File: src/rtl/muldiv_unit.sv
// Iterative multiply/divide engine: radix-4 Booth products and restoring division,
// presenting hi/lo result words through a start/busy/done handshake.
module muldiv_unit #(
    parameter int WIDTH = 32
) (
    input  logic             clock,
    input  logic             clear,
    input  logic             start,
    input  logic [1:0]       op,
    input  logic [WIDTH-1:0] a,
    input  logic [WIDTH-1:0] b,
    output logic             busy,
    output logic             done,
    output logic             div_by_zero,
    output logic [WIDTH-1:0] hi,
    output logic [WIDTH-1:0] lo
);

    localparam int MW        = WIDTH + 2;   // extended Booth operand width
    localparam int AW        = WIDTH + 4;   // accumulator holds +/-2M without overflow
    localparam int MUL_STEPS = WIDTH / 2 + 1;
    localparam int CW        = $clog2(WIDTH + 1);

    typedef enum logic [2:0] {IDLE, MUL_ITER, DIV_ITER, FIXUP, DONE} state_t;

    state_t           state_q, state_d;
    logic [CW-1:0]    cnt_q, cnt_d;
    logic             busy_q, busy_d, done_q, done_d, dbz_q, dbz_d;
    logic [WIDTH-1:0] hi_q, hi_d, lo_q, lo_d;

    logic [1:0]       op_q, op_d;
    logic             sign_a_q, sign_a_d, sign_b_q, sign_b_d;
    logic [WIDTH-1:0] a_raw_q, a_raw_d;
    logic [MW-1:0]    mcand_q, mcand_d, mr_q, mr_d;
    logic [AW-1:0]    acc_q, acc_d;
    logic             qm1_q, qm1_d;
    logic [WIDTH-1:0] rem_q, rem_d, quo_q, quo_d, dvsr_q, dvsr_d;

    logic             a_neg, b_neg;
    logic [AW-1:0]    m_ext, addend, sum;
    logic [AW+MW-1:0] shifted;
    logic [WIDTH:0]   rem_sh;
    logic             ge;
    logic [WIDTH-1:0] diff;

    // Shared datapath: one Booth step and one restoring step, evaluated every cycle.
    always_comb begin
        a_neg = ~op[0] & a[WIDTH-1];
        b_neg = ~op[0] & b[WIDTH-1];

        m_ext = {{2{mcand_q[MW-1]}}, mcand_q};
        case ({mr_q[1:0], qm1_q})
            3'b001, 3'b010: addend = m_ext;
            3'b011:         addend = m_ext << 1;
            3'b100:         addend = -(m_ext << 1);
            3'b101, 3'b110: addend = -m_ext;
            default:        addend = '0;
        endcase
        sum     = acc_q + addend;
        shifted = {{2{sum[AW-1]}}, sum, mr_q[MW-1:2]};

        rem_sh = {rem_q, quo_q[WIDTH-1]};
        ge     = rem_sh >= {1'b0, dvsr_q};
        diff   = rem_sh[WIDTH-1:0] - dvsr_q;
    end

    always_comb begin
        // NOTE: every *_d defaults to its *_q (or to an idle value) so no path can infer a latch.
        state_d  = state_q;
        cnt_d    = cnt_q;
        busy_d   = busy_q;
        done_d   = 1'b0;
        dbz_d    = dbz_q;
        hi_d     = hi_q;
        lo_d     = lo_q;
        op_d     = op_q;
        sign_a_d = sign_a_q;
        sign_b_d = sign_b_q;
        a_raw_d  = a_raw_q;
        mcand_d  = mcand_q;
        mr_d     = mr_q;
        acc_d    = acc_q;
        qm1_d    = qm1_q;
        rem_d    = rem_q;
        quo_d    = quo_q;
        dvsr_d   = dvsr_q;

        case (state_q)
            IDLE, DONE: begin
                state_d = IDLE;
                if (start) begin
                    busy_d   = 1'b1;
                    op_d     = op;
                    a_raw_d  = a;
                    sign_a_d = a_neg;
                    sign_b_d = b_neg;
                    if (!op[1]) begin
                        mcand_d = {{2{a_neg}}, a};
                        mr_d    = {{2{b_neg}}, b};
                        acc_d   = '0;
                        qm1_d   = 1'b0;
                        cnt_d   = CW'(MUL_STEPS);
                        state_d = MUL_ITER;
                    end else begin
                        quo_d  = a_neg ? -a : a;
                        dvsr_d = b_neg ? -b : b;
                        rem_d  = '0;
                        if (b == '0) begin
                            cnt_d   = CW'(1);
                            state_d = FIXUP;
                        end else begin
                            cnt_d   = CW'(WIDTH);
                            state_d = DIV_ITER;
                        end
                    end
                end
            end
            MUL_ITER: begin
                acc_d = shifted[AW+MW-1:MW];
                mr_d  = shifted[MW-1:0];
                qm1_d = mr_q[1];
                cnt_d = cnt_q - CW'(1);
                if (cnt_q == CW'(1)) begin
                    cnt_d   = CW'(1);
                    state_d = FIXUP;
                end
            end
            DIV_ITER: begin
                rem_d = ge ? diff : rem_sh[WIDTH-1:0];
                quo_d = {quo_q[WIDTH-2:0], ge};
                cnt_d = cnt_q - CW'(1);
                if (cnt_q == CW'(1)) begin
                    cnt_d   = CW'(1);
                    state_d = FIXUP;
                end
            end
            FIXUP: begin
                // First cycle applies signs / zero-divisor values, second registers the outputs.
                if (cnt_q != '0) begin
                    cnt_d = '0;
                    if (op_q[1] && dvsr_q == '0) begin
                        quo_d = '1;
                        rem_d = a_raw_q;
                    end else if (op_q == 2'b10) begin
                        if (sign_a_q ^ sign_b_q) quo_d = -quo_q;
                        if (sign_a_q)            rem_d = -rem_q;
                    end
                end else begin
                    state_d = DONE;
                    busy_d  = 1'b0;
                    done_d  = 1'b1;
                    if (op_q[1]) begin
                        hi_d  = rem_q;
                        lo_d  = quo_q;
                        dbz_d = (dvsr_q == '0);
                    end else begin
                        hi_d  = {acc_q[WIDTH-3:0], mr_q[MW-1:WIDTH]};
                        lo_d  = mr_q[WIDTH-1:0];
                        dbz_d = 1'b0;
                    end
                end
            end
            default: state_d = IDLE;
        endcase
    end

    // NOTE: sequential blocks use non-blocking assignments only, so every flop samples pre-edge values.
    always_ff @(posedge clock) begin
        if (clear) begin
            state_q <= IDLE;
            cnt_q   <= '0;
            busy_q  <= 1'b0;
            done_q  <= 1'b0;
            dbz_q   <= 1'b0;
            hi_q    <= '0;
            lo_q    <= '0;
        end else begin
            state_q <= state_d;
            cnt_q   <= cnt_d;
            busy_q  <= busy_d;
            done_q  <= done_d;
            dbz_q   <= dbz_d;
            hi_q    <= hi_d;
            lo_q    <= lo_d;
        end
    end

    // NOTE: operand/working registers are always loaded on acceptance before use, so they carry no reset.
    always_ff @(posedge clock) begin
        op_q     <= op_d;
        sign_a_q <= sign_a_d;
        sign_b_q <= sign_b_d;
        a_raw_q  <= a_raw_d;
        mcand_q  <= mcand_d;
        mr_q     <= mr_d;
        acc_q    <= acc_d;
        qm1_q    <= qm1_d;
        rem_q    <= rem_d;
        quo_q    <= quo_d;
        dvsr_q   <= dvsr_d;
    end

    assign busy        = busy_q;
    assign done        = done_q;
    assign div_by_zero = dbz_q;
    assign hi          = hi_q;
    assign lo          = lo_q;

endmodule

File: config.mk
export PLATFORM = asap7
export DESIGN_NAME = muldiv_unit
export DESIGN_NICKNAME = d
export VERILOG_FILES = /design/src/rtl/muldiv_unit.sv
export SDC_FILE = /design/constraint.sdc
export NUM_CORES = 1
export LEC_CHECK = 0
export BUFFER_PORTS_ARGS = -buffer_cell BUFx2_ASAP7_75t_R
export CAP_MARGIN = 20
export CORE_MARGIN = 3
export CORE_UTILIZATION = 60
export CORNER = TC
export DETAILED_ROUTE_END_ITERATION = 6
export GPL_ROUTABILITY_DRIVEN = 0
export GPL_TIMING_DRIVEN = 0
export PLACE_DENSITY_LB_ADDON = 0.2
export SYNTH_ARGS = -nofsm -noshare
export SYNTH_HDL_FRONTEND = slang
export SYNTH_SLANG_ARGS = --single-unit
File: constraint.sdc
# times in ps, capacitances in fF
create_clock -name clock -period 1217 [get_ports clock]
set_input_delay 182.55 -clock clock [delete_from_list [all_inputs] [get_ports clock]]
set_output_delay 182.55 -clock clock [all_outputs]
set_load 1 [all_outputs]
File: asap7_excerpts/config.mk
# From asap7/config.mk (excerpt)
# A value set with ?= is a default, which the design's own settings replace.
export DONT_USE_CELLS          = *x1p*_ASAP7* *xp*_ASAP7*
export DONT_USE_CELLS          += SDF* ICG*
export IO_PLACER_H             ?= M4
export IO_PLACER_V             ?= M5
export PLACE_DENSITY ?= 0.60
export MIN_ROUTING_LAYER       ?= M2
export MIN_CLK_ROUTING_LAYER   ?= M4
export MAX_ROUTING_LAYER       ?= M7
File: asap7_excerpts/tech.lef
# From asap7/lef/asap7_tech_1x_201209.lef (excerpt)
LAYER M2
  TYPE ROUTING ;
  DIRECTION HORIZONTAL ;
  WIDTH 0.018 ;
  PITCH 0.045 0.036 ;
END M2
LAYER M3
  TYPE ROUTING ;
  DIRECTION VERTICAL ;
  PITCH 0.036 ;
  WIDTH 0.018 ;
END M3
LAYER M4
  TYPE ROUTING ;
  DIRECTION HORIZONTAL ;
  PITCH 0.048 ;
  WIDTH 0.024 ;
END M4
LAYER M5
  TYPE ROUTING ;
  DIRECTION VERTICAL ;
  PITCH 0.048 ;
  WIDTH 0.024 ;
END M5
LAYER M6
  TYPE ROUTING ;
  DIRECTION HORIZONTAL ;
  PITCH 0.064 ;
  WIDTH 0.032 ;
END M6
LAYER M7
  TYPE ROUTING ;
  DIRECTION VERTICAL ;
  PITCH 0.064 ;
  WIDTH 0.032 ;
  TYPE ROUTING ;
  DIRECTION VERTICAL ;
END M7
# From asap7/lef/asap7sc7p5t_28_R_1x_220121a.lef (excerpt)
SITE asap7sc7p5t
  CLASS CORE ;
  SIZE 0.054 BY 0.270 ;
END asap7sc7p5t
File: asap7_excerpts/setRC.tcl
# From asap7/setRC.tcl (excerpt)
# kohm/um and fF/um, for estimates until the routed wires are extracted.
set_layer_rc -layer M2 -resistance 4.62311E-02 -capacitance 1.84542E-01
set_layer_rc -layer M3 -resistance 3.63251E-02 -capacitance 1.53955E-01
set_layer_rc -layer M4 -resistance 2.03083E-02 -capacitance 1.89434E-01
set_layer_rc -layer M5 -resistance 1.93005E-02 -capacitance 1.71593E-01
set_layer_rc -layer M6 -resistance 1.18619E-02 -capacitance 1.76146E-01
set_layer_rc -layer M7 -resistance 1.25311E-02 -capacitance 1.47030E-01
set_wire_rc -signal -resistance 3.23151E-02 -capacitance 1.73323E-01
set_wire_rc -clock -resistance 5.13971E-02 -capacitance 1.44549E-01
File: asap7_excerpts/cells.lib
/* Parts of the Liberty data used for synthesis and timing (excerpt, values as in the source). It
   holds, for a selection of cell families, the type with the most instances after synthesis of the
   first run. It also covers part of the worst setup path after synthesis of the first run. Delay
   tables are given for some arcs of that path, cut to the rows and columns near its slews and
   loads. Of an arc's conditions, only those that set its delay on the path are kept. All files have
   the units and conditions of the first. Everything else is left out. */
/* asap7/lib/NLDM/asap7sc7p5t_AO_RVT_TT_nldm_211120.lib.gz */
library (asap7sc7p5t_AO_RVT_TT_nldm_211120) {
  delay_model : table_lookup;
  capacitive_load_unit (1,ff);
  leakage_power_unit : "1pW";
  time_unit : "1ps";
  voltage_unit : "1V";
  nom_temperature : 25;
  nom_voltage : 0.7;
  operating_conditions (PVT_0P7V_25C) {
    process : 1;
    temperature : 25;
    voltage : 0.7;
  }
  lu_table_template (delay_template_7x7_x1) {
    variable_1 : input_net_transition;
    variable_2 : total_output_net_capacitance;
  }
  cell (AO21x1_ASAP7_75t_R) {
    area : 0.08748;
    leakage_power () {
      value : 121.333;
    }
    pin (Y) {
      direction : output;
      function : "(A1 * A2) + (B)";
    }
    pin (A1) {
      direction : input;
      capacitance : 0.556025;
    }
    pin (A2) {
      direction : input;
      capacitance : 0.57002;
    }
    pin (B) {
      direction : input;
      capacitance : 0.570737;
    }
  }
  cell (AO221x1_ASAP7_75t_R) {
    area : 0.1458;
    pin (Y) {
      direction : output;
      function : "(A1 * A2) + (B1 * B2) + (C)";
      timing () {
        related_pin : "B1";
        timing_sense : positive_unate;
        timing_type : combinational;
        when : "(A1 * !A2 * B2 * !C)";
        cell_rise (delay_template_7x7_x1) {
          index_1 ("5, 10, 20");
          index_2 ("0.72, 1.44");
          values ( \
            "23.0494, 26.8016", \
            "24.4789, 28.224", \
            "27.6661, 31.3968" \
          );
        }
      }
    }
    pin (A1) {
      direction : input;
      capacitance : 0.47191;
    }
    pin (A2) {
      direction : input;
      capacitance : 0.437606;
    }
    pin (B1) {
      direction : input;
      capacitance : 0.517836;
    }
    pin (B2) {
      direction : input;
      capacitance : 0.484954;
    }
    pin (C) {
      direction : input;
      capacitance : 0.481658;
    }
  }
}
/* asap7/lib/NLDM/asap7sc7p5t_INVBUF_RVT_TT_nldm_220122.lib.gz */
library (asap7sc7p5t_INVBUF_RVT_TT_nldm_211120) {
  cell (BUFx2_ASAP7_75t_R) {
    area : 0.0729;
    leakage_power () {
      value : 136.426;
    }
    pin (Y) {
      direction : output;
      function : "A";
    }
    pin (A) {
      direction : input;
      capacitance : 0.534279;
    }
  }
}
/* asap7/lib/NLDM/asap7sc7p5t_OA_RVT_TT_nldm_211120.lib.gz */
library (asap7sc7p5t_OA_RVT_TT_nldm_211120) {
  lu_table_template (delay_template_7x7_x1) {
    variable_1 : input_net_transition;
    variable_2 : total_output_net_capacitance;
  }
  cell (OA211x2_ASAP7_75t_R) {
    area : 0.11664;
    pin (Y) {
      direction : output;
      function : "(A1 * B * C) + (A2 * B * C)";
      timing () {
        related_pin : "B";
        timing_sense : positive_unate;
        timing_type : combinational;
        when : "(A1 * !A2 * C)";
        cell_rise (delay_template_7x7_x1) {
          index_1 ("10, 20, 40");
          index_2 ("1.44, 2.88, 5.76");
          values ( \
            "28.1596, 32.3016, 39.224", \
            "30.5514, 34.6914, 41.607", \
            "35.2752, 39.3389, 46.2939" \
          );
        }
      }
    }
    pin (A1) {
      direction : input;
      capacitance : 0.488092;
    }
    pin (A2) {
      direction : input;
      capacitance : 0.516908;
    }
    pin (B) {
      direction : input;
      capacitance : 0.393812;
    }
    pin (C) {
      direction : input;
      capacitance : 0.404454;
    }
  }
}
/* asap7/lib/NLDM/asap7sc7p5t_SEQ_RVT_TT_nldm_220123.lib */
library (asap7sc7p5t_SEQ_RVT_TT_nldm_220123) {
  cell (DFFHQNx1_ASAP7_75t_R) {
    area : 0.2916;
    leakage_power () {
      value : 229.737;
    }
    pin (QN) {
      direction : output;
      function : "IQN";
    }
    pin (CLK) {
      direction : input;
      capacitance : 0.474736;
    }
    pin (D) {
      direction : input;
      capacitance : 0.558822;
    }
    ff (IQN,IQNN) {
      clocked_on : "CLK";
      next_state : "!D";
    }
  }
}
/* asap7/lib/NLDM/asap7sc7p5t_SIMPLE_RVT_TT_nldm_211120.lib.gz */
library (asap7sc7p5t_SIMPLE_RVT_TT_nldm_211120) {
  lu_table_template (delay_template_7x7_x1) {
    variable_1 : input_net_transition;
    variable_2 : total_output_net_capacitance;
  }
  cell (NAND2x1_ASAP7_75t_R) {
    area : 0.08748;
    pin (Y) {
      direction : output;
      function : "(!A) + (!B)";
      timing () {
        related_pin : "B";
        timing_sense : negative_unate;
        timing_type : combinational;
        cell_rise (delay_template_7x7_x1) {
          index_1 ("10, 20");
          index_2 ("0.72, 1.44");
          values ( \
            "10.162, 13.1686", \
            "13.3084, 16.7799" \
          );
        }
      }
    }
    pin (A) {
      direction : input;
      capacitance : 0.990183;
    }
    pin (B) {
      direction : input;
      capacitance : 0.990331;
    }
  }
  cell (OR2x2_ASAP7_75t_R) {
    area : 0.08748;
    pin (Y) {
      direction : output;
      function : "(A) + (B)";
      timing () {
        related_pin : "B";
        timing_sense : positive_unate;
        timing_type : combinational;
        cell_fall (delay_template_7x7_x1) {
          index_1 ("10, 20");
          index_2 ("1.44, 2.88");
          values ( \
            "24.0987, 27.5225", \
            "27.3217, 30.7461" \
          );
        }
      }
    }
    pin (A) {
      direction : input;
      capacitance : 0.506717;
    }
    pin (B) {
      direction : input;
      capacitance : 0.520764;
    }
  }
  cell (OR3x1_ASAP7_75t_R) {
    area : 0.08748;
    pin (Y) {
      direction : output;
      function : "(A) + (B) + (C)";
      timing () {
        related_pin : "C";
        timing_sense : positive_unate;
        timing_type : combinational;
        cell_fall (delay_template_7x7_x1) {
          index_1 ("10, 20, 40");
          index_2 ("0.72, 1.44, 2.88, 5.76");
          values ( \
            "29.074, 32.6708, 38.621, 48.8835", \
            "31.1625, 34.7543, 40.6799, 50.9759", \
            "34.8504, 38.4776, 44.4442, 54.7112" \
          );
        }
      }
    }
    pin (A) {
      direction : input;
      capacitance : 0.591509;
    }
    pin (B) {
      direction : input;
      capacitance : 0.553062;
    }
    pin (C) {
      direction : input;
      capacitance : 0.553348;
    }
  }
  cell (OR4x1_ASAP7_75t_R) {
    area : 0.10206;
    pin (Y) {
      direction : output;
      function : "(A) + (B) + (C) + (D)";
      timing () {
        related_pin : "C";
        timing_sense : positive_unate;
        timing_type : combinational;
        cell_fall (delay_template_7x7_x1) {
          index_1 ("20, 40");
          index_2 ("1.44, 2.88");
          values ( \
            "43.1296, 49.7185", \
            "46.9748, 53.553" \
          );
        }
      }
      timing () {
        related_pin : "D";
        timing_sense : positive_unate;
        timing_type : combinational;
        cell_fall (delay_template_7x7_x1) {
          index_1 ("10, 20, 40, 80");
          index_2 ("1.44, 2.88");
          values ( \
            "41.7428, 48.3407", \
            "43.6281, 50.2253", \
            "47.0284, 53.5922", \
            "52.0525, 58.8766" \
          );
        }
      }
    }
    pin (A) {
      direction : input;
      capacitance : 0.596175;
    }
    pin (B) {
      direction : input;
      capacitance : 0.551855;
    }
    pin (C) {
      direction : input;
      capacitance : 0.547777;
    }
    pin (D) {
      direction : input;
      capacitance : 0.567232;
    }
  }
  cell (XNOR2x2_ASAP7_75t_R) {
    area : 0.16038;
    leakage_power () {
      value : 236.537;
    }
    pin (Y) {
      direction : output;
      function : "(A * B) + (!A * !B)";
    }
    pin (A) {
      direction : input;
      capacitance : 0.972655;
    }
    pin (B) {
      direction : input;
      capacitance : 0.940348;
    }
  }
}
[After elaboration in Yosys (flattened, before gate mapping)]
Cells that the tools add are included.
Storage, ports and cells
  bits of input ports: 69
  output and inout port bits: 67
  flip-flop bits (word level): 312
Cells by class
  reductions and logical operators: 24
  equality and inequality tests: 21
  bitwise operators: 7
  add/sub/neg operators: 9
  muxes and demuxes: 46
  magnitude comparators: 1
Operators with widths (count)
  32-bit 2-to-1 mux: 17
  32-bit case mux with 3 select lines: 2
  36-bit case mux with 4 select lines: 1
  32-bit negation: 4
  36-bit 2-to-1 mux: 2
  36-bit negation: 2
  36-bit case mux with 2 select lines: 1
  34-bit 2-to-1 mux: 2
  34-bit case mux with 2 select lines: 1
  32-bit zero test: 2
  36-bit adder: 1
  33-bit by 32-bit >= comparator with 1-bit output: 1
  32-bit subtractor: 1
  6-bit 2-to-1 mux: 5
  6-bit case mux with 3 select lines: 1
  3-bit AND reduction: 5
  3-bit by 2-bit == test with 1-bit output, second input constant: 4
  3-bit == test, second input constant: 4
  6-bit AND reduction: 2
  2-bit != test, second input constant: 5
  2-bit OR reduction: 5
  3-bit != test, second input constant: 3
  3-bit case mux with 3 select lines: 1
  1-bit 2-to-1 mux: 7
  17 further kinds: 29

[Depth between registers and ports, before layout]
Gate-level depths: netlist of the first run.
  depth in word-level cells: 6
  depth in mapped cells: 19
  depth with buffers taken out: 17

[Worst setup path before layout of the first run]
OpenSTA, ideal clock, no wires.
  path kind: input port to flip-flop
  start: input port b[4]
  end: register cnt_q[0]
  cell stages on the path: 13
  required time: 1196.7 ps
  data arrival time: 703.1 ps
  path slack: 493.6 ps
  path buffers: 0
  cell sequence: OR5x1 OR4x1 OR5x1 OR5x1 OR4x1 OR2x2 OR3x1 OR4x1 OR3x1 OR2x2 NAND2x1 AO221x1 OA211x2
On the way
  longest elaborated chain between the ends: 5
Ends and longest elaborated chain
  from (decl): line 11  | input logic [WIDTH-1:0] b,
  32-bit zero test: line 108  | if (b == '0) begin
  6-bit 2-to-1 mux: line 108
  6-bit 2-to-1 mux: line 97  | if (!op[1]) begin
  6-bit 2-to-1 mux: line 91  | if (start) begin
  6-bit case mux with 3 select lines: line 88  | case (state_q)
  to (signal assigned): line 179  | cnt_q <= cnt_d;
  to (decl): line 27  | logic [CW-1:0] cnt_q, cnt_d;
Every way passes these cells. The select of a mux whose other input is x is not followed.
A chain may end at the register's enable or synchronous reset.

[Final worst setup path of the first run]
  start: input port b[3]
  end: register cnt_q[0]
Same word-level chain as after synthesis.

[Use of the excerpt's cells after synthesis of the first run]
Cells by type
  DFFHQNx1: count 309, area 90.104 um2
  AO21x1: count 229, area 20.033 um2
  XNOR2x2: count 223, area 35.765 um2
  BUFx2: count 218, area 15.892 um2
  NAND2x1: count 171, area 14.959 um2
  OA211x2: count 168, area 19.596 um2
  OR2x2: count 116, area 10.148 um2
  OR3x1: count 71, area 6.211 um2
  AO221x1: count 41, area 5.978 um2
  OR4x1: count 24, area 2.449 um2
  types not in the excerpt (34): count 1223, area 128.173 um2
  total: count 2793, area 349.308 um2

[Cell delays on the worst setup path before layout of the first run]
OpenSTA, ideal clock, no wires.
Start of the path
  path kind: input port to flip-flop
  input arrival: 182.6 ps
Arcs
  OR5x1: timing arc E -> Y, transitions fall -> fall, input transition 0.0 ps, output load 2.24 fF, arc delay 52.9 ps, output arrival 235.5 ps
  OR4x1: timing arc D -> Y, transitions fall -> fall, input transition 27.2 ps, output load 2.63 fF, arc delay 50.3 ps, output arrival 285.8 ps
  OR5x1: timing arc E -> Y, transitions fall -> fall, input transition 27.1 ps, output load 3.15 fF, arc delay 62.5 ps, output arrival 348.3 ps
  OR5x1: timing arc E -> Y, transitions fall -> fall, input transition 33.3 ps, output load 2.70 fF, arc delay 61.4 ps, output arrival 409.7 ps
  OR4x1: timing arc D -> Y, transitions fall -> fall, input transition 30.3 ps, output load 1.51 fF, arc delay 45.7 ps, output arrival 455.4 ps
  OR2x2: timing arc B -> Y, transitions fall -> fall, input transition 19.7 ps, output load 2.68 fF, arc delay 30.2 ps, output arrival 485.6 ps
  OR3x1: timing arc C -> Y, transitions fall -> fall, input transition 15.4 ps, output load 4.34 fF, arc delay 44.9 ps, output arrival 530.5 ps
  OR4x1: timing arc C -> Y, transitions fall -> fall, input transition 35.4 ps, output load 2.13 fF, arc delay 49.2 ps, output arrival 579.8 ps
  OR3x1: timing arc C -> Y, transitions fall -> fall, input transition 23.8 ps, output load 1.42 fF, arc delay 35.4 ps, output arrival 615.2 ps
  OR2x2: timing arc B -> Y, transitions fall -> fall, input transition 16.8 ps, output load 2.02 fF, arc delay 27.7 ps, output arrival 642.8 ps
  NAND2x1: timing arc B -> Y, transitions fall -> rise, input transition 13.2 ps, output load 0.52 fF, arc delay 10.3 ps, output arrival 653.1 ps
  AO221x1: timing arc B1 -> Y, transitions rise -> rise, input transition 13.9 ps, output load 0.39 fF, arc delay 24.0 ps, output arrival 677.1 ps
  OA211x2: timing arc B -> Y, transitions rise -> rise, input transition 11.4 ps, output load 0.56 fF, arc delay 26.0 ps, output arrival 703.1 ps
At the end point
  data arrival time: 703.1 ps
  required time: 1196.7 ps
  path slack: 493.6 ps

==> run metrics, run 1 <==
starting density of the core 61.0%; RSZ-0062 raised after global routing no; drt pass-1 iters 4; max-cap violations 0; Worst R2R Start qm1_q$_SDFFCE_PN0P_; DR vias 28.1k; hold crit path type reg -> reg; synth unique cells 44; Fin Setup TNS 0 ps; FF+latch count, synth 309; asr flop ratio synth 0%; Main synth FF type DFFHQNx1; Synth Cell Area 349 µm²; Reg clk slew, reported paths 19 ps; Crit Reg-Reg Endpoint acc_q[28]$_SDFFCE_PN0P_; fin crit share 57.0%; CP Max Fanout 7; Inst Count DP 3102; largest net degree at the start of global routing 24; total CTS buffers 19; M3 routed WL 4550 µm; Layout Utilization 65.1%; CTS sink cnt 309; CP startpoint kind input port; Avg Inst Size Synth 0.125 µm²; die area 908 µm²; Antenna diodes 0; WP buf/inv 1; PwrDens 7220 nW/µm²; Routed Wire Length 9990 µm; Syn Inst Count 2793; # nets final 3019; Reg2Reg Depth 18; Crit. End Element flop; M2 WL 3370 µm; Ys Warns 1; H-tree Lvls 1; DP Worst Slack 435 ps; Crit Path Class in -> reg; GRT Total Usage 12.6%; Crit path depth 14; slowest stage delay, CP 66 ps; CTS Root Cell BUFx8; Slew Viols, Final 0; WL M4 1580 µm; Worst Path Arrival 770 ps; Max VDD drop 2.26 mV; HPWL after detailed placement 8080 µm; # IOs 136; final hold vios 0; Row Count 88; worst-skew pair later-pin latency 95 ps; Worst Setup EP cnt_q[0]$_SDFFE_PP0P_; gr ovfl total 0; outcome finished clean; Yosys top cell area share 25.8%; share of cells above drive strength 1 43.4%; critical path, cell by cell BUFx2 > OR5x1 > OR4x1 > OR5x1 > OR5x1 > OR4x1 > OR2x2 > OR3x1 > OR4x1 > OR3x1 > OR2x2 > NAND2x1 > AO221x1 > OA211x2; post-synth top area cell DFFHQNx1; CTS tree done; Layout Skew 11.4 ps; hold slack 55.6 ps; Die X 30.1 µm; reg-to-reg setup timing slack 553 ps; sequential share of the synthesized area 25.8%; Syn Nets 2865; worst-margin pin slew 112 ps; residual DRC count 0; post-CTS repair timing setup buffer count 0; Area growth, synth to finish 6.58%; initial DRC count 884; post-DR wirelength/cell 3.19 µm; hold_sp mr_q[25]$_DFFE_PP_; Max Root-Sink Buffers 3; vias in the first global route 24.5k; final setup fails 0; count leader, synth DFFHQNx1; vias per cell 8.96; Final Critical Period 694 ps; fmax 1.44 GHz; Final WS setup 523 ps; delay-heaviest family, CP simple AND/OR/NAND/NOR gates; Setup crit start b[3]; core area 572 µm²; fillers 3028; cts hold-fix bufs 0; Relative slew margins 65.0%; first-pass GRT wire length 14400 µm; most instantiated cells after synthesis DFFHQNx1 (309), AO21x1 (229), XNOR2x2 (223); Worst EP required 1294 ps; Max stage delay cell, worst path OR5x1; # resized after CTS 0; Static Leak 319 nW; ANT nets after route 0; die height 30.1 µm; Synth area leaders DFFHQNx1 (26%), XNOR2x2 (10%), AO21x1 (5.7%); post-layout instance count excluding filler cells 3136; PortBufs 133
-- how the worst min path moves through the flow --
stage	slack, ps	depth (start not counted)	to
finish	56	1	mr_q[25]$_DFFE_PP_
global route	57	1	mr_q[31]$_DFFE_PP_
detailed placement	56	1	mr_q[25]$_DFFE_PP_
global placement	55	1	mr_q[2]$_DFFE_PP_
CTS	56	1	mr_q[26]$_DFFE_PP_
floorplan	53	1	mr_q[10]$_DFFE_PP_
-- kinds of logic after synthesis --
| kind of cell | Yosys count | synth area share [%] |
|---|---|---|
| adder cells (fa/ha/maj) | 37 | 1.45 |
| AND/OR/NAND/NOR | 848 | 22.1 |
| flip-flops | 309 | 25.8 |
| buffers and inverters | 418 | 7.12 |
| AO/OA/AOI/OAI | 911 | 31.1 |
| XOR/XNOR | 270 | 12.4 |
-- state kept, by name, indices dropped and copies added, names as in the netlist, 2 cells and up --
signal and cells:
state_q 3, a_raw_q 32, op_q 2, cnt_q 6
lo 32, rem_q 32, acc_q 33, mr_q 34
hi 32, dvsr_q 32, quo_q 32, mcand_q 33
-- layout make-up --
cell class / count / area (µm²) / area share [%]
multi-input combinational: 2066 / 234 / 62.9
buffer: 221 / 16.2 / 4.34
clock inverter: 6 / 0.583 / 0.157
inverter: 197 / 8.69 / 2.33
timing repair buffer: 133 / 9.70 / 2.60
sequential: 309 / 90.1 / 24.2
clock buffer: 28 / 7.57 / 2.03
tap: 176 / 5.13 / 1.38
-- through the flow --
step | power (W) | area [µm²]
floorplan | 0.00219 | 349
global route | 0.00276 | 372
finish | 0.00269 | 372
CTS | 0.00266 | 372
detailed placement | 0.00242 | 364
global placement | 0.00240 | 364
-- layout by cell type, fill, tap and decap left out, drive strengths merged, types with 47 or more instances in the layout --
| master | Yosys | layout |
|---|---|---|
| BUF | 221 | 382 |
| DFFHQN | 309 | 309 |
| AO21 | 229 | 229 |
| XNOR2 | 223 | 223 |
| INV | 197 | 203 |
| NAND2 | 171 | 171 |
| OA211 | 168 | 168 |
| NOR2 | 145 | 145 |
| OA21 | 144 | 144 |
| AND2 | 127 | 127 |
| OR2 | 116 | 116 |
| AND3 | 91 | 91 |
| AOI21 | 85 | 85 |
| AOI211 | 84 | 84 |
| OR3 | 71 | 71 |
| AND4 | 56 | 56 |
| XOR2 | 47 | 47 |
-- power by group --
part	switching [W]	internal [W]	total, W	leakage, nW
clock	0.000114	0.000133	0.000248	12.4
combinational	0.000896	0.000881	0.00178	237
sequential	0.000139	0.000524	0.000663	69.9
-- layer usage --
layer  GRT usage (%)  share of wire, %  up-vias
M6             0.411              0.51        2
M1                 -                 -    10200
M2              28.5                34    15400
M4              4.79                16      240
M7             0.148              0.13        -
M3              24.3                46     2267
M5              3.35               4.3       18
Note: power is estimated with default switching activity, not from simulation.
==> inputs of run 2 (changes only) <==
ABC_AREA = 1   (was not set)
clock period = 660 ps   (was 1217 ps; I/O delays follow)
==> run 2 against run 1 <==
Via count rose by 5.0%; synthesized area rose by 5.7%; combinational power is 100% higher; synthesized cell count grew 16%; global-route usage decreased by 0.16 points; final cell count increased by 15%; non-clock buffer count fell by 59; first-iteration DRC count fell by 27%; critical endpoint is now rem_q[19]$_SDFFCE_PN0P_; largest power group unchanged.
==> run metrics, run 2 <==
CTS tree done; residual DRC count 0 (unchanged); power after layout 0.00525 W (+95%); CP Max Fanout 10 (+3); starting density of the core 61.4% (+0.38 points); Largest regs mr_q: 34 flops, acc_q: 33 flops, mcand_q: 33 flops; Largest register FFs 34 (unchanged); finished layout cell area 392 µm² (+5.4%); HPWL after detailed placement 8670 µm (+7.3%); post-CTS repair timing setup buffer count 0 (unchanged); vias in the first global route 25.9k (+5.6%); internal power 0.00271 W (+76%); ANT nets after route 0 (unchanged); Layout Skew 11.1 ps (-0.247 ps); Static Leak 323 nW (+1.2%); worst-skew pair later-pin latency 96 ps (about the same); Relative slew margins 66.0% (+1.1 points); Setup crit start quo_q[31]$_DFFE_PP_; final setup fails 0 (unchanged); Slew Viols, Final 0 (unchanged); Routed Wire Length 10300 µm (+3.4%); Ys Warns 1 (unchanged); Fin Setup TNS 0 ps (unchanged); gr ovfl total 0 (unchanged); core area 601 µm² (+5.0%); DP Worst Slack 66.1 ps (-369 ps); sw frac 48.3% (+5.6 points); synth unique cells 46 (+4.5%); PwrDens 13400 nW/µm² (+85%); die area 949 µm² (+4.5%); # resized after CTS 0 (unchanged); GRT Total Usage 12.4% (-0.16 points); Yosys top cell area share 24.4% (-1.4 points); Gate power share 67.8% (+1.7 points); Row Count 90 (+2.3%); most frequent cells in the layout INVx1 (438), AO21x1 (438), NOR2x1 (405); max-cap violations 0 (unchanged); FF+latch count, synth 309 (unchanged); Main synth FF type DFFHQNx1; asr flop ratio synth 0% (unchanged); Worst Path Arrival 670 ps (-100 ps); first-pass GRT wire length 15000 µm (+4.5%); Max Root-Sink Buffers 3 (unchanged); share of cells above drive strength 1 23.5% (-20 points); die height 30.8 µm (+2.2%); DR vias 29.5k (+5.0%); initial DRC count 642 (-27%); outcome finished clean; Worst EP required 735 ps (-559 ps); Psw 0.00254 W (+120%); drt pass-1 iters 4 (unchanged); total CTS buffers 19 (unchanged); Synth area leaders DFFHQNx1 (24%), AO21x1 (10%), NOR2x1 (9.6%); vias per cell 8.21 (-8.3%); hold_sp a[22]; worst-margin pin slew 109 ps (-3.45 ps); CP startpoint kind flop; CTS sink cnt 309 (unchanged); hold slack 27.8 ps (-27.8 ps); Reg clk slew, reported paths 18 ps (about the same); Avg Inst Size Synth 0.114 µm² (-9.0%); Antenna diodes 0 (unchanged); largest net degree at the start of global routing 25 (+4.2%); Max VDD drop 4.43 mV (+96%); fmax 1.68 GHz; hold crit path type in -> reg; cts hold-fix bufs 0 (unchanged); Area growth, synth to finish 6.31%; H-tree Lvls 1 (unchanged); Syn Nets 3315 (+16%); placed instance area 384 µm² (+5.5%); Die X 30.8 µm (+2.2%); Syn Inst Count 3243 (+16%); # IOs 136 (unchanged); Crit Path Class reg -> reg; Sequential Power Share 23.7% (-1.0 points); most instantiated cells after synthesis AO21x1 (438), INVx1 (438), NOR2x1 (405); RSZ-0062 raised after global routing no; Synth Cell Area 369 µm² (+5.7%); final hold vios 0 (unchanged); PortBufs 135 (+1.5%); sequential share of the synthesized area 24.4% (-1.4 points); # nets final 3471 (+15%); fin crit share 90.2%; power share of the clock group 8.4% (-0.8 points); CTS Root Cell BUFx8; Crit. End Element flop; post-synth top area cell DFFHQNx1; Final WS setup 64.9 ps (-458 ps); Top reg by flops mr_q; Final Critical Period 595 ps; Worst R2R Start quo_q[31]$_DFFE_PP_; post-DR wirelength/cell 2.88 µm (-9.7%)
==> run 2: layout make-up <==
| type | instances | area [µm²] |
|---|---|---|
| multi-input cells | 2329 | 247 |
| fillers | 3257 | 209 |
| flip-flops and latches | 309 | 90.1 |
| inverters | 445 | 19.6 |
| plain buffers | 160 | 12.5 |
| repair buffers | 135 | 9.84 |
| clock buffers | 24 | 6.65 |
| well taps | 180 | 5.25 |
| clock inverters | 10 | 1.55 |
==> run 2: worst paths after layout <==
check | endpoint | slack, ps | cells after the start
setup / recovery | rem_q[19]$_SDFFCE_PN0P_ | 65 | 18
hold / removal | a_raw_q[22]$_DFFE_PP_ | 28 | 2
setup reg to reg | rem_q[19]$_SDFFCE_PN0P_ | 65 | 18
hold reg to reg | quo_q[14]$_DFFE_PP_ | 55 | 1
==> run 2: metal layers <==
| layer | track usage, % | vias up | wire length [µm] |
|---|---|---|---|
| M5 | 3.63 | 12 | 501 |
| M6 | 0.00635 | 2 | 10 |
| M7 | 0.105 | - | 10 |
| M3 | 25.4 | 2370 | 4910 |
| M2 | 26.6 | 15900 | 3430 |
| M1 | - | 11000 | - |
| M4 | 4.65 | 266 | 1460 |
==> run 2: power groups by stage <==
stage	clock (W)	sequential [W]	combinational, W
final	0.000443	0.00125	0.00356
after global routing	0.000459	0.00126	0.00368
after CTS	0.000442	0.00124	0.00352
after detailed placement	0	0.00126	0.00351
after global placement	0	0.00126	0.00346
after floorplan	0	0.00120	0.00310
==> run 2: cell families after synthesis <==
| group | synth area share, % |
|---|---|
| buffers and inverters | 8.70 |
| AOI/OAI and AO/OA | 30.3 |
| adders and majority gates | 0.379 |
| xor gates and xnor gates | 8.74 |
| DFF | 24.4 |
| and+or+nand+nor | 27.5 |
==> run 2: critical path, stage by stage (launching register included) <==
cell,delay (ps)
DFFHQNx1,72
INVx1,40
NOR2x1,24
FAx1,33
INVx1,20
FAx1,35
AOI211x1,31
NOR2x1,24
AOI21x1,21
OAI21x1,22
AOI21x1,21
OAI21x1,24
AOI21x1,22
OAI21x1,47
INVx1,26
BUFx2,41
AO21x1,32
OAI21x1,13
AO21x1,23
==> run 2: per-stage QoR <==
stage               std cells  utilization (%)
global placement         3558             63.9
CTS                      3592             65.3
finish                   3592             65.3
global route             3592             65.3
floorplan                3243                -
detailed placement       3558             63.9
==> inputs of run 3 (changes only) <==
CTS_BUF_LIST = BUFx16f_ASAP7_75t_R   (was not set)
==> run 3 against run 2 <==
Clock power about the same; clock-buffer cell count down 4; worst setup slack better by 1.9 ps; via count up 0.28%; utilization unchanged; flip-flop and latch count unchanged; fmax up 0.33%; highest routed layer unchanged.
==> run metrics, run 3 (synthesized netlist as in run 2, its figures left out) <==
outcome finished clean; Sequential Power Share 23.7% (about the same); DR vias 29.6k (+0.28%); worst-skew pair later-pin latency 80 ps (-16 ps); CP most frequent cell OAI21x1; first-pass GRT wire length 15000 µm (about the same); post-layout instance count excluding filler cells 3592 (unchanged); Top reg by flops mr_q; cts hold-fix bufs 0 (unchanged); vias in the first global route 26.0k (+0.19%); Worst Path Arrival 655 ps (-15 ps); die area 949 µm² (unchanged); initial DRC count 652 (+1.6%); post-CTS repair timing setup buffer count 0 (unchanged); WHS Endpoint a_raw_q[22]$_DFFE_PP_; delay-heaviest family, CP compound AO/OA/AOI/OAI gates; largest net degree at the start of global routing 25 (unchanged); max-cap violations 0 (unchanged); Final Critical Period 593 ps (-1.94 ps); Antenna diodes 0 (unchanged); reg-to-reg setup timing slack 67 ps (+2 ps); fmax 1.69 GHz (+0.33%); # resized after CTS 0 (unchanged); critical path, cell by cell INVx1 > NOR2x1 > FAx1 > INVx1 > FAx1 > AOI211x1 > NOR2x1 > AOI21x1 > OAI21x1 > AOI21x1 > OAI21x1 > AOI21x1 > OAI21x1 > INVx1 > BUFx2 > AO21x1 > OAI21x1 > AO21x1; worst-margin pin slew 110 ps (+1.20 ps); Worst EP required 722 ps (-13 ps); GRT Total Usage 12.4% (about the same); core area 601 µm² (unchanged); ANT nets after route 0 (unchanged); residual DRC count 0 (unchanged); Row Count 90 (unchanged); internal power 0.00271 W (about the same); CTS Root Cell BUFx16f; CP startpoint kind flop; sw frac 48.3% (about the same); Psw 0.00254 W (about the same); slowest stage delay, CP 71 ps (about the same); Inst Count DP 3558 (unchanged); Max stage delay cell, worst path DFFHQNx1; RSZ-0062 raised after global routing no; Layout Skew 7.91 ps (-3.23 ps); GR Util M4 4.68% (+0.028 points); Routed Wire Length 10400 µm (+0.23%); fin crit share 89.9% (-0.29 points); Area growth, synth to finish 6.31% (unchanged); M3 Usage GRT 25.3% (about the same); # IOs 136 (unchanged); WP buf/inv 4 (unchanged); Die X 30.8 µm (unchanged); post-DR wirelength/cell 2.88 µm (+0.23%); Fin Setup TNS 0 ps (unchanged); final setup fails 0 (unchanged); Static Leak 323 nW (about the same); share of cells above drive strength 1 23.5% (unchanged); placed instance area 384 µm² (unchanged); Crit path depth 18 (unchanged); CTS tree done; PortBufs 135 (unchanged); Worst R2R Start quo_q[31]$_DFFE_PP_; Most Crowded Layer GR M2; starting density of the core 61.4% (unchanged); Relative slew margins 65.7% (-0.37 points); hold_sp a[22]; gr ovfl total 0 (unchanged); Min-Delay Path Depth 2 (unchanged); Gate power share 67.8% (about the same); Crit Path Class reg -> reg; Crit. End Element flop; power share of the clock group 8.5% (about the same); CTS sink cnt 309 (unchanged); die height 30.8 µm (unchanged); GR Util M2 26.5% (-0.040 points); Reg clk slew, reported paths 18 ps (about the same); total CTS buffers 19 (unchanged); Slew Viols, Final 0 (unchanged); PwrDens 13400 nW/µm² (about the same); finished layout cell area 392 µm² (unchanged); Reg2Reg Depth 18 (unchanged); Max Root-Sink Buffers 3 (unchanged); Largest regs mr_q: 34 flops, acc_q: 33 flops, mcand_q: 33 flops; final hold vios 0 (unchanged); H-tree Lvls 1 (unchanged); Crit Reg-Reg Endpoint rem_q[19]$_SDFFCE_PN0P_; hold crit path type in -> reg; CP Max Fanout 10 (unchanged); most frequent cells in the layout INVx1 (438), AO21x1 (438), NOR2x1 (405); # nets final 3471 (unchanged); Max VDD drop 4.43 mV (about the same); HPWL after detailed placement 8670 µm (unchanged); vias per cell 8.24 (+0.28%); drt pass-1 iters 4 (unchanged); Largest register FFs 34 (unchanged); Layout Utilization 65.3% (unchanged)
## run 3: power groups by stage
stage | Clock [W] | Sequential (W) | Combinational, W
2_1_floorplan | 0 | 0.00120 | 0.00310
3_3_place_gp | 0 | 0.00126 | 0.00346
3_5_place_dp | 0 | 0.00126 | 0.00351
4_1_cts | 0.000443 | 0.00124 | 0.00352
5_1_grt | 0.000460 | 0.00126 | 0.00368
6_report | 0.000445 | 0.00125 | 0.00356
## run 3: worst register-to-register path, stage delays in order (launching register included)
cell	delay, ps
DFFHQNx1	71
INVx1	41
NOR2x1	24
FAx1	33
INVx1	20
FAx1	35
AOI211x1	31
NOR2x1	24
AOI21x1	22
OAI21x1	23
AOI21x1	21
OAI21x1	25
AOI21x1	22
OAI21x1	47
INVx1	27
BUFx2	42
AO21x1	34
OAI21x1	13
AO21x1	23
## run 3: cell type report
class | count | area (µm²)
fillers | 3265 | 209
well taps | 180 | 5.25
flip-flops and latches | 309 | 90.1
multi-input cells | 2329 | 247
inverters | 445 | 19.6
clock buffers | 20 | 6.42
clock inverters | 14 | 1.78
plain buffers | 160 | 12.5
repair buffers | 135 | 9.84
## run 3: routing by layer
| layer | wire length, µm | share of wire, % | vias up |
|---|---|---|---|
| M1 | - | - | 11000 |
| M2 | 3440 | 33 | 15900 |
| M3 | 4910 | 47 | 2380 |
| M4 | 1460 | 14 | 256 |
| M5 | 513 | 5.0 | 18 |
| M6 | 18 | 0.17 | 2 |
| M7 | 10 | 0.097 | - |
## run 3: how the worst max path moves through the flow
stage	start	to	slack, ps
floorplan	quo_q[31]$_DFFE_PP_	rem_q[28]$_SDFFCE_PN0P_	158
global placement	quo_q[31]$_DFFE_PP_	rem_q[28]$_SDFFCE_PN0P_	77
detailed placement	quo_q[31]$_DFFE_PP_	rem_q[28]$_SDFFCE_PN0P_	66
CTS	quo_q[31]$_DFFE_PP_	rem_q[26]$_SDFFCE_PN0P_	69
global route	quo_q[31]$_DFFE_PP_	rem_q[28]$_SDFFCE_PN0P_	32
finish	quo_q[31]$_DFFE_PP_	rem_q[19]$_SDFFCE_PN0P_	67
## run 3: stage by stage
| step | total power, W | hold WS [ps] | setup WS, ps |
|---|---|---|---|
| finish | 0.00525 | 44.6 | 66.8 |
| global route | 0.00540 | 43.4 | 32.1 |
| CTS | 0.00520 | 42.2 | 68.6 |
| detailed placement | 0.00477 | 52.6 | 66.1 |
| global placement | 0.00472 | 53.4 | 76.9 |
| floorplan | 0.00430 | 51.3 | 158 |
